--- src/rtl/ram_arb_pkg.sv ---
// ============================================================================
// Module      : ram_arb_pkg
// Description : Shared types and constants for the three-port RAM arbiter.
// Revision    : 1.0
// ============================================================================
`default_nettype none

package ram_arb_pkg;

    localparam int NREQ = 3;

    localparam logic [1:0] REQ_LOADER = 2'd0;
    localparam logic [1:0] REQ_DATA   = 2'd1;
    localparam logic [1:0] REQ_FETCH  = 2'd2;

    typedef enum logic [1:0] {
        ST_IDLE   = 2'd0,
        ST_ACCESS = 2'd1,
        ST_RESP   = 2'd2
    } state_t;

    function automatic logic [NREQ-1:0] idx_to_onehot(input logic [1:0] idx);
        return NREQ'(1) << idx;
    endfunction

endpackage

`default_nettype wire

--- src/rtl/rr_pick.sv ---
// ============================================================================
// Module      : rr_pick
// Description : Combinational round-robin pick starting after the last grant.
// Revision    : 1.0
// ============================================================================
`default_nettype none

module rr_pick
    import ram_arb_pkg::*;
(
    input  logic [NREQ-1:0] req_i,
    input  logic [1:0]      last_grant_i,
    output logic [1:0]      grant_o,
    output logic            valid_o
);

    // Scan from the farthest candidate back to the nearest so the nearest wins.
    always_comb begin
        grant_o = last_grant_i;
        valid_o = 1'b0;
        for (int k = NREQ; k >= 1; k--) begin
            int cand;
            cand = (int'(last_grant_i) + k) % NREQ;
            if (req_i[cand]) begin
                grant_o = cand[1:0];
                valid_o = 1'b1;
            end
        end
    end

endmodule

`default_nettype wire

--- src/rtl/ram_arbiter.sv ---
// ============================================================================
// Module      : ram_arbiter
// Description : Three-requester round-robin arbiter for a synchronous RAM.
// Revision    : 1.0
// ============================================================================
`default_nettype none

module ram_arbiter
    import ram_arb_pkg::*;
#(
    parameter int AW = 16,
    parameter int DW = 16
) (
    input  logic            clk,
    input  logic            reset,
    input  logic [2:0]      req,
    input  logic [2:0]      we,
    input  logic [AW-1:0]   addr0,
    input  logic [AW-1:0]   addr1,
    input  logic [AW-1:0]   addr2,
    input  logic [DW-1:0]   wdata0,
    input  logic [DW-1:0]   wdata1,
    input  logic [DW-1:0]   wdata2,
    output logic [2:0]      ack,
    output logic [DW-1:0]   rdata,
    output logic            busy,
    output logic [AW-1:0]   mem_addr,
    output logic            mem_we,
    output logic [DW-1:0]   mem_wdata,
    input  logic [DW-1:0]   mem_rdata
);

    state_t          state_q, state_d;
    logic [1:0]      grant_q;
    logic [1:0]      last_grant_q;
    logic            we_q;
    logic [AW-1:0]   mem_addr_q;
    logic            mem_we_q;
    logic [DW-1:0]   mem_wdata_q;
    logic [2:0]      ack_q;
    logic [DW-1:0]   rdata_q, rdata_d;

    logic [1:0]      pick_grant;
    logic            pick_valid;
    logic [AW-1:0]   sel_addr;
    logic [DW-1:0]   sel_wdata;
    logic            sel_we;

    rr_pick u_rr_pick (
        .req_i        (req),
        .last_grant_i (last_grant_q),
        .grant_o      (pick_grant),
        .valid_o      (pick_valid)
    );

    always_comb begin
        sel_addr  = addr0;
        sel_wdata = wdata0;
        sel_we    = we[0];
        case (pick_grant)
            REQ_DATA: begin
                sel_addr  = addr1;
                sel_wdata = wdata1;
                sel_we    = we[1];
            end
            REQ_FETCH: begin
                sel_addr  = addr2;
                sel_wdata = wdata2;
                sel_we    = we[2];
            end
            default: ;
        endcase
    end

    always_comb begin
        state_d = state_q;
        case (state_q)
            ST_IDLE:   if (pick_valid) state_d = ST_ACCESS;
            ST_ACCESS: state_d = ST_RESP;
            ST_RESP:   state_d = ST_IDLE;
            default:   state_d = ST_IDLE;
        endcase
    end

    // RAM data arrives in RESP; outside a read response the last value is held.
    always_comb begin
        rdata_d = rdata_q;
        if (state_q == ST_RESP && !we_q) begin
            rdata_d = mem_rdata;
        end
    end

    always_ff @(posedge clk) begin
        if (reset) begin
            state_q      <= ST_IDLE;
            grant_q      <= REQ_LOADER;
            last_grant_q <= REQ_FETCH;
            we_q         <= 1'b0;
            mem_addr_q   <= '0;
            mem_we_q     <= 1'b0;
            mem_wdata_q  <= '0;
            ack_q        <= '0;
            rdata_q      <= '0;
        end else begin
            state_q  <= state_d;
            mem_we_q <= 1'b0;
            ack_q    <= '0;
            rdata_q  <= rdata_d;
            if (state_q == ST_IDLE && pick_valid) begin
                grant_q      <= pick_grant;
                last_grant_q <= pick_grant;
                we_q         <= sel_we;
                mem_addr_q   <= sel_addr;
                mem_wdata_q  <= sel_wdata;
                mem_we_q     <= sel_we;
            end
            if (state_q == ST_ACCESS) begin
                ack_q <= idx_to_onehot(grant_q);
            end
        end
    end

    assign ack       = ack_q;
    assign rdata     = rdata_d;
    assign busy      = (state_q != ST_IDLE);
    assign mem_addr  = mem_addr_q;
    assign mem_we    = mem_we_q;
    assign mem_wdata = mem_wdata_q;

endmodule

`default_nettype wire

--- config.mk ---
export PLATFORM = asap7
export DESIGN_NAME = ram_arbiter
export DESIGN_NICKNAME = d
export VERILOG_FILES = /design/src/rtl/ram_arb_pkg.sv /design/src/rtl/rr_pick.sv /design/src/rtl/ram_arbiter.sv
export SDC_FILE = /design/constraint.sdc
export NUM_CORES = 1
export LEC_CHECK = 0
export BUFFER_PORTS_ARGS = -buffer_cell BUFx4_ASAP7_75t_R
export CAP_MARGIN = 20
export CELL_PAD_IN_SITES_DETAIL_PLACEMENT = 1
export CELL_PAD_IN_SITES_GLOBAL_PLACEMENT = 1
export CORE_MARGIN = 1
export CORE_UTILIZATION = 31
export CORNER = BC
export DETAILED_ROUTE_END_ITERATION = 10
export PLACE_DENSITY_LB_ADDON = 0.1
export SYNTH_ARGS = -nofsm -noshare
export SYNTH_HDL_FRONTEND = slang
export SYNTH_SLANG_ARGS = --single-unit
--- constraint.sdc ---
# times in ps, capacitances in fF
create_clock -name clk -period 190 [get_ports clk]
set_clock_uncertainty 20 [all_clocks]
set_input_delay 9.5 -clock clk [delete_from_list [all_inputs] [get_ports clk]]
set_output_delay 9.5 -clock clk [all_outputs]
set_load 1 [all_outputs]
## Word level (Yosys, flattened, before mapping)

Cells that the tools add are included.

- Output and inout port bits: 53
- Logic and storage cells: 54
- Register bits: 59
- Input port bits: 120

- Shifts and indexed selects: 1
- Div/mod/pow operators: 3
- Bitwise gates (word level): 2
- Add/subtract/negate cells: 3
- Order comparisons: 3
- Muxes and demuxes: 21
- Reductions and logical operators: 7
- Eq/ne operators: 5

Operators by type and width:

| kind | count |
|---|---|
| 32-bit by 4-bit < comparator with 1-bit output, second input constant | 3 |
| 32-bit by 3-bit modulo with 32-bit output, second input constant | 3 |
| 16-bit case mux with 2 select lines | 2 |
| 16-bit two-way mux | 1 |
| 1-bit two-way mux | 9 |
| 2-bit two-way mux | 4 |
| 2-bit by 2-bit adder with 3-bit output, second input constant | 2 |
| 1-bit binary-select mux with 2-bit select | 3 |
| 2-bit by 1-bit == test with 1-bit output, second input constant | 2 |
| 2-bit == test, second input constant | 2 |
| 2-bit case mux with 2 select lines | 1 |
| 2-bit OR reduction | 2 |
| 2-bit by 1-bit adder with 3-bit output, second input constant | 1 |
| 1-bit by 2-bit left shift with 3-bit output, first input constant | 1 |
| 1-bit logical AND | 2 |
| 2-bit logical NOT | 1 |
| 2-bit inequality test, second input constant | 1 |
| 1-bit NOT | 2 |
| 1-bit case mux with 2 select lines | 1 |
| 2-bit nonzero test | 1 |
| 1-bit logical NOT | 1 |

## Depth between registers and ports, before layout

Gate-level depths: netlist (run 1).

- Depth in word-level cells: 11
- Mapped depth: 7
- Depth with buffers taken out: 5

## Hierarchy

From an unflattened synthesis (run 1), not the netlist that was laid out.

- Cell total of the unflattened synthesis: 396
- Area total of the unflattened synthesis: 55.914 um2

Modules (own cells, without submodules):

| module | cells an instance | instances | area an instance (um2) | sequential area each (um2) |
|---|---|---|---|---|
| ram_arbiter | 386 | 1 | 55.010 | 16.913 |
| rr_pick | 10 | 1 | 0.904 | 0.000 |

## Worst setup path before layout (run 1)

OpenSTA, ideal clock, no wires.

- Kind: flip-flop to flip-flop
- From: register, netlist name grant_q[0]
- To: register we_q
- Slack: -2.7 ps
- Arrival time: 157.3 ps
- Clock period less this slack: 192.7 ps
- Data required time: 154.6 ps
- Stages on the path, launching flop included: 8
- Buffers on the path: 2
- Library setup time: 15.4 ps
- Cells stage by stage: DFFHQNx1 > BUFx6f > INVx2 > MAJx2 > AOI22x1 > BUFx4f > OA21x2 > AO32x1

RTL lines:

| item | RTL line | text |
|---|---|---|
| end signal: assignment | ram_arbiter.sv:112 | `we_q <= sel_we;` |
| end: declaration | ram_arbiter.sv:36 | `logic we_q;` |

## Worst setup path in the final report (run 1)

- From: register state_q[1]
- To: output port rdata[12]

- Word-level cells in the longest chain between the ends: 3

Ends and longest elaborated chain:

| item | RTL line | text |
|---|---|---|
| start: declaration | ram_arbiter.sv:33 | `state_t state_q, state_d;` |
| start signal: assignment | ram_arbiter.sv:105 | `state_q <= state_d;` |
| 2-bit == test | ram_arbiter.sv:88 | `if (state_q == ST_RESP && !we_q) begin` |
| 1-bit logical AND | ram_arbiter.sv:88 |  |
| 16-bit two-way mux | ram_arbiter.sv:88 |  |
| end: declaration | ram_arbiter.sv:25 | `output logic [DW-1:0] rdata,` |

No other way between the ends.

==> impl_metrics.toml, run 1 <==
[detailed_routing]
vias = 5114
post_drt_via_cell_ratio = 5.905
postRouteAntennaNets = 0
wl_um = 1941
wl_per_cell_um = 2.241
drc_errors = 0
firstDrtPassIters = 4
drt_iter0_markers = 72

[outcome]
outcome = "finished, violations left"
violations = "negative setup slack"

[clocking]
cts_made_buffers = 9
cts.clk_slew.worst_paths_ps = 15
clock_sinks = 58
clock_latency_ps = 46
cts_max_level = 3
cts_tree = "built"
cts_root_buf = "BUFx4"
cts_buffer_depth = 2

[sta]
min_period_ps = 218.6
fin_ws_ps = -28.63
rsz0062_at_grt = "yes"
setup_violations = 51
hold_viol = 0
worstMarginPinSlew_ps = 41.24
finalMaxSlewViolations = 0
period_share_pct = 115.1
clock.fmax_mhz = 4574
worst_slew_margin_rel_pct = 87.11

[cells_and_area]
area_delta_synth_final_pct = 113.6
fin_util_pct = 66.85
drive_gt1_share_pct = 77.62
nNetsFinal = 897
fill_cells = 1107
antenna_cells = 0

[synth]
synth_area_leader_cell = "DFFHQNx1"
ys_warn_count = 1
synth.most_common_cell = "DFFHQNx1"
synth_area_per_cell_sq_um = 0.1326
synth_top_area_share_pct = 41.83
ys_types = 26
synth_area_leaders = "DFFHQNx1 (42%), OA22x2 (12%), AO32x1 (9.5%)"
synth-seq-cells = 58
ys_seq_area_share_pct = 41.83
syn_inst = 305
synth_area_sq_um = 40.43
yosys-top-cells-count = "DFFHQNx1 (58), INVx1 (44), OR2x2 (35)"
synthesis.nets = 425
synth_flop_cell = "DFFHQNx1"
async_reset_ff_share_pct = 0

[hold_path]
min_path_cells = 5
min_path_type = "input pin to flip-flop"
hold_path_startpoint = "reset"

[power_and_ir_drop]
power.total_w = 0.001738
ir_worst_vdd_mv = 8.368
power_density_nw_per_um2 = 20120
power.leakage_nw = 58.46

[worst_setup_path]
crit_type = "flip-flop to output pin"
arrival_ps = 189
cp_max_fo = 5
cp-end-kind = "output pin"
crit_required_ps = 161
setup.worst_path.start = "state_q[1]$_SDFFE_PP0P_"
crit-reg2reg-launch = "last_grant_q[1]$_SDFFE_PP1P_"
r2r.worst_path.cells = 7
cp-start-kind = "flip-flop"

[global_route]
grt_first_pass_wirelength_um = 2140
grt_start_max_net_pins = 22
grt_overflow_total = 0
track_usage_pct = 9.539
grt_pass1_vias = 4545

[job]
maxCapViolations = 0

[place]
gp_congestion = 0.5543
hpwlAfterDp_um = 922.5
place.port_buffers = 172

[floorplan]
coreArea_sq_um = 129.2
rows = 42
fp.dieH_um = 13.42
die_area_sq_um = 180.1
io_pins = 173
start_util_pct = 31.29
die_w_um = 13.42
==> sequential cells by signal, summed over array words and instances, names as in the netlist <==
name / cells
mem_addr: 16
mem_we: 1
last_grant_q: 1
ack: 3
mem_wdata: 16
rdata_q: 16
state_q: 2
we_q: 1
grant_q: 2
==> final cells by class <==
class                           instances  area (sq um)  share of cell area (%)
Timing Repair Buffer                  483         42.43                   49.12
Multi-Input combinational cell        179         20.08                   23.24
Clock inverter                          1       0.07290                 0.08440
Tap cell                               84         2.449                   2.836
Clock buffer                           15         2.333                   2.701
Sequential cell                        58         16.93                   19.60
Inverter                               46         2.085                   2.414
==> cells by family (layout without fill, tap and decap cells) <==
kind of cell | after synthesis | after routing | share of synthesized area [%]
buf+inv | 68 | 545 | 10.71
simple gates | 86 | 86 | 19.44
flops | 58 | 58 | 41.83
compound gates | 92 | 92 | 27.70
fa+ha+maj | 1 | 1 | 0.3246
==> critical path, stage by stage (launching register included) <==
cell and delay, ps:
DFFHQNx1 40, INVx1 10, AND3x4 27, BUFx6f 17, NOR2x1 9, AO21x1 21
BUFx4f 15
==> path summary, 6_finish.rpt <==
| check | endpoint | slack, ps |
|---|---|---|
| setup reg to reg | mem_addr[2]$_SDFFE_PP0P_ | -19 |
| hold / removal | mem_addr[13]$_SDFFE_PP0P_ | 2 |
| hold reg to reg | ack[0]$_SDFF_PP0_ | 21 |
| setup / recovery | rdata[12] | -29 |
==> through the flow <==
step	instance area, sq um	setup TNS, ps	setup slack [ps]	hold WS, ps	instances
6_report	86.37	-930.8	-28.63	2.480	866
5_1_grt	86.37	-1211	-35.42	0.3036	866
4_1_cts	74.78	-757.4	-25.45	-25.85	716
3_5_place_dp	61.28	-307.8	-10.69	21.20	567
3_3_place_gp	61.28	-258.5	-9.449	20.60	567
2_1_floorplan	40.53	-42.35	-1.448	5.426	305
==> routing by layer <==
layer / track usage, % / vias to the layer above / wire length, um
M6: 0 / 0 / 0
M5: 5.452 / 0 / 107
M4: 4.992 / 116 / 165
M3: 18.60 / 356 / 1058
M1: - / 2003 / -
M7: 0 / - / 0
M2: 18.00 / 2639 / 609
==> placed cells by master, fill, tap and decap left out, types with 2 or more instances in the layout <==
cell	count
AND2x2	16
BUFx3	32
AND3x1	6
NOR2x2	11
BUFx4	165
NAND2x1	2
INVx3	2
DFFHQNx1	57
BUFx4f	18
OR3x1	2
BUFx6f	18
AO32x1	33
BUFx2	261
NOR2x1	8
AND3x4	2
INVx1	44
BUFx24	2
AND2x4	2
OA22x2	32
OR2x2	35
OA211x2	2
OA21x2	2
AO21x1	18
==> report_power, final <==
group          total (W)  switching [W]  internal (W)
Combinational   0.000666       0.000241      0.000425
Clock           0.000511       0.000189      0.000322
Sequential      0.000561      0.0000222      0.000539
==> timing repair <==
action / in CTS / in global routing
pin swaps: 49 / 39
hold buffers: 120 / 141
resized for setup: 45 / 12
gates cloned: 7 / 2
setup buffers: 6 / 8
endpoints found under the setup margin: 50 / 58
endpoints found under the hold margin: 55 / 40
(Power assumes the default switching activity.)
==> run 2: changes to the inputs <==
CORE_UTILIZATION = 32   (was 31)
CTS_BUF_LIST = BUFx2_ASAP7_75t_R   (was not set)
==> impl_metrics.toml, run 2 (synthesized netlist as in run 1, its figures left out) <==
[place]
place.port_buffers = 172
gp_congestion = 0.5453
hpwlAfterDp_um = 928.9
dp_cells = 559

[power_and_ir_drop]
power_density_nw_per_um2 = 17770
ir_worst_vdd_mv = 8.659
power.leakage_nw = 57.20
power.total_w = 0.001518

[worst_setup_path]
crit_type = "flip-flop to flip-flop"
crit-reg2reg-launch = "last_grant_q[1]$_SDFFE_PP1P_"
arrival_ps = 236
setup.worst_path.start = "last_grant_q[1]$_SDFFE_PP1P_"
cp_max_fo = 6
cp-start-kind = "flip-flop"
crit_required_ps = 206
cp-end-kind = "flip-flop"

[clocking]
cts_root_buf = "BUFx2"
cts_made_buffers = 9
cts_tree = "built"
clock_latency_ps = 46
clock_sinks = 58
cts.clk_slew.worst_paths_ps = 24
cts_max_level = 3
cts_buffer_depth = 2

[floorplan]
die_w_um = 13.24
fp.dieH_um = 13.24
start_util_pct = 32.67
die_area_sq_um = 175.3
rows = 41
coreArea_sq_um = 123.7
io_pins = 173

[hold_path]
hold_path_startpoint = "wdata0[6]"
min_path_type = "input pin to flip-flop"

[sta]
worstMarginPinSlew_ps = 35.00
rsz0062_at_grt = "yes"
period_share_pct = 115.4
worst_slew_margin_rel_pct = 89.06
hold_viol = 0
clock.fmax_mhz = 4562
fin_ws_ps = -29.21
setup_violations = 50
tns_ps = -1117
min_period_ps = 219.2
finalMaxSlewViolations = 0

[cells_and_area]
fin_cells = 870
nNetsFinal = 903
drive_gt1_share_pct = 76.90
fill_cells = 1091
area_delta_synth_final_pct = 111.2
final_common_cell = "BUFx2"
antenna_cells = 0
final_cell_mix = "BUFx2 (277), BUFx4 (156), DFFHQNx1 (58)"

[global_route]
grt_start_max_net_pins = 22
grt_first_pass_wirelength_um = 2288
grt_pass1_vias = 4597
grt_overflow_total = 0
track_usage_pct = 10.33

[detailed_routing]
postRouteAntennaNets = 0
vias = 5242
post_drt_via_cell_ratio = 6.025
drt_iter0_markers = 64
wl_per_cell_um = 2.377
wl_um = 2068
drc_errors = 0
firstDrtPassIters = 4

[outcome]
outcome = "finished, violations left"
violations = "negative setup slack"

[job]
maxCapViolations = 0
## run 2: what timing repair did
item	in CTS	in global routing
setup buffers	8	7
hold buffers	120	146
resized for setup	47	14
pin swaps	18	16
endpoints found under the hold margin	55	33
endpoints found under the setup margin	50	50
cloned	11	4
## run 2: final timing paths
check        slack [ps]                        end  depth (start not counted)
max                 -29   mem_addr[9]$_SDFFE_PP0P_                          8
min                   2  mem_wdata[6]$_SDFFE_PP0P_                          5
max reg2reg         -29   mem_addr[9]$_SDFFE_PP0P_                          8
min reg2reg          22          ack[0]$_SDFF_PP0_                          1
## run 2: worst max-delay path, cell delays in order (launching register included)
cell,delay [ps]
DFFHQNx1,44
BUFx6f,20
AND2x4,14
OA211x2,26
NOR3x2,18
BUFx6f,17
BUFx6f,13
OA22x2,16
AO32x1,20
## run 2: layout make-up
| type | count | area [sq um] | area share [%] |
|---|---|---|---|
| clock buffers | 10 | 0.7290 | 0.8537 |
| clock inverters | 6 | 0.4082 | 0.4781 |
| inverters | 46 | 2.085 | 2.442 |
| multi-input cells | 179 | 19.67 | 23.03 |
| flip-flops and latches | 58 | 16.91 | 19.81 |
| well taps | 82 | 2.391 | 2.800 |
| repair buffers | 489 | 43.20 | 50.59 |
## run 2: power breakdown
part / switching [W] / internal (W) / leakage (nW) / total [W]
Clock: 0.000189 / 0.0000836 / 0.696 / 0.000273
Sequential: 0.0000222 / 0.000536 / 9.38 / 0.000558
Combinational: 0.000251 / 0.000436 / 47.1 / 0.000687
## run 2: metal layers
metal	wire length (um)	GRT usage (%)
M4	175	4.925
M6	0	0
M7	0	0
M5	136	5.874
M2	642	18.21
M3	1114	21.70
## run 2: stage by stage
stage | setup WS [ps] | area [sq um] | utilization (%) | hold WS (ps)
4_1_cts | -26.99 | 73.42 | 59.34 | -22.40
2_1_floorplan | -1.448 | 40.53 | - | 5.426
6_report | -29.21 | 85.40 | 69.01 | 2.488
5_1_grt | -36.30 | 85.40 | 69.01 | 0.2890
3_5_place_dp | -11.23 | 60.75 | 49.10 | 20.80
3_3_place_gp | -8.999 | 60.75 | 49.10 | 20.42
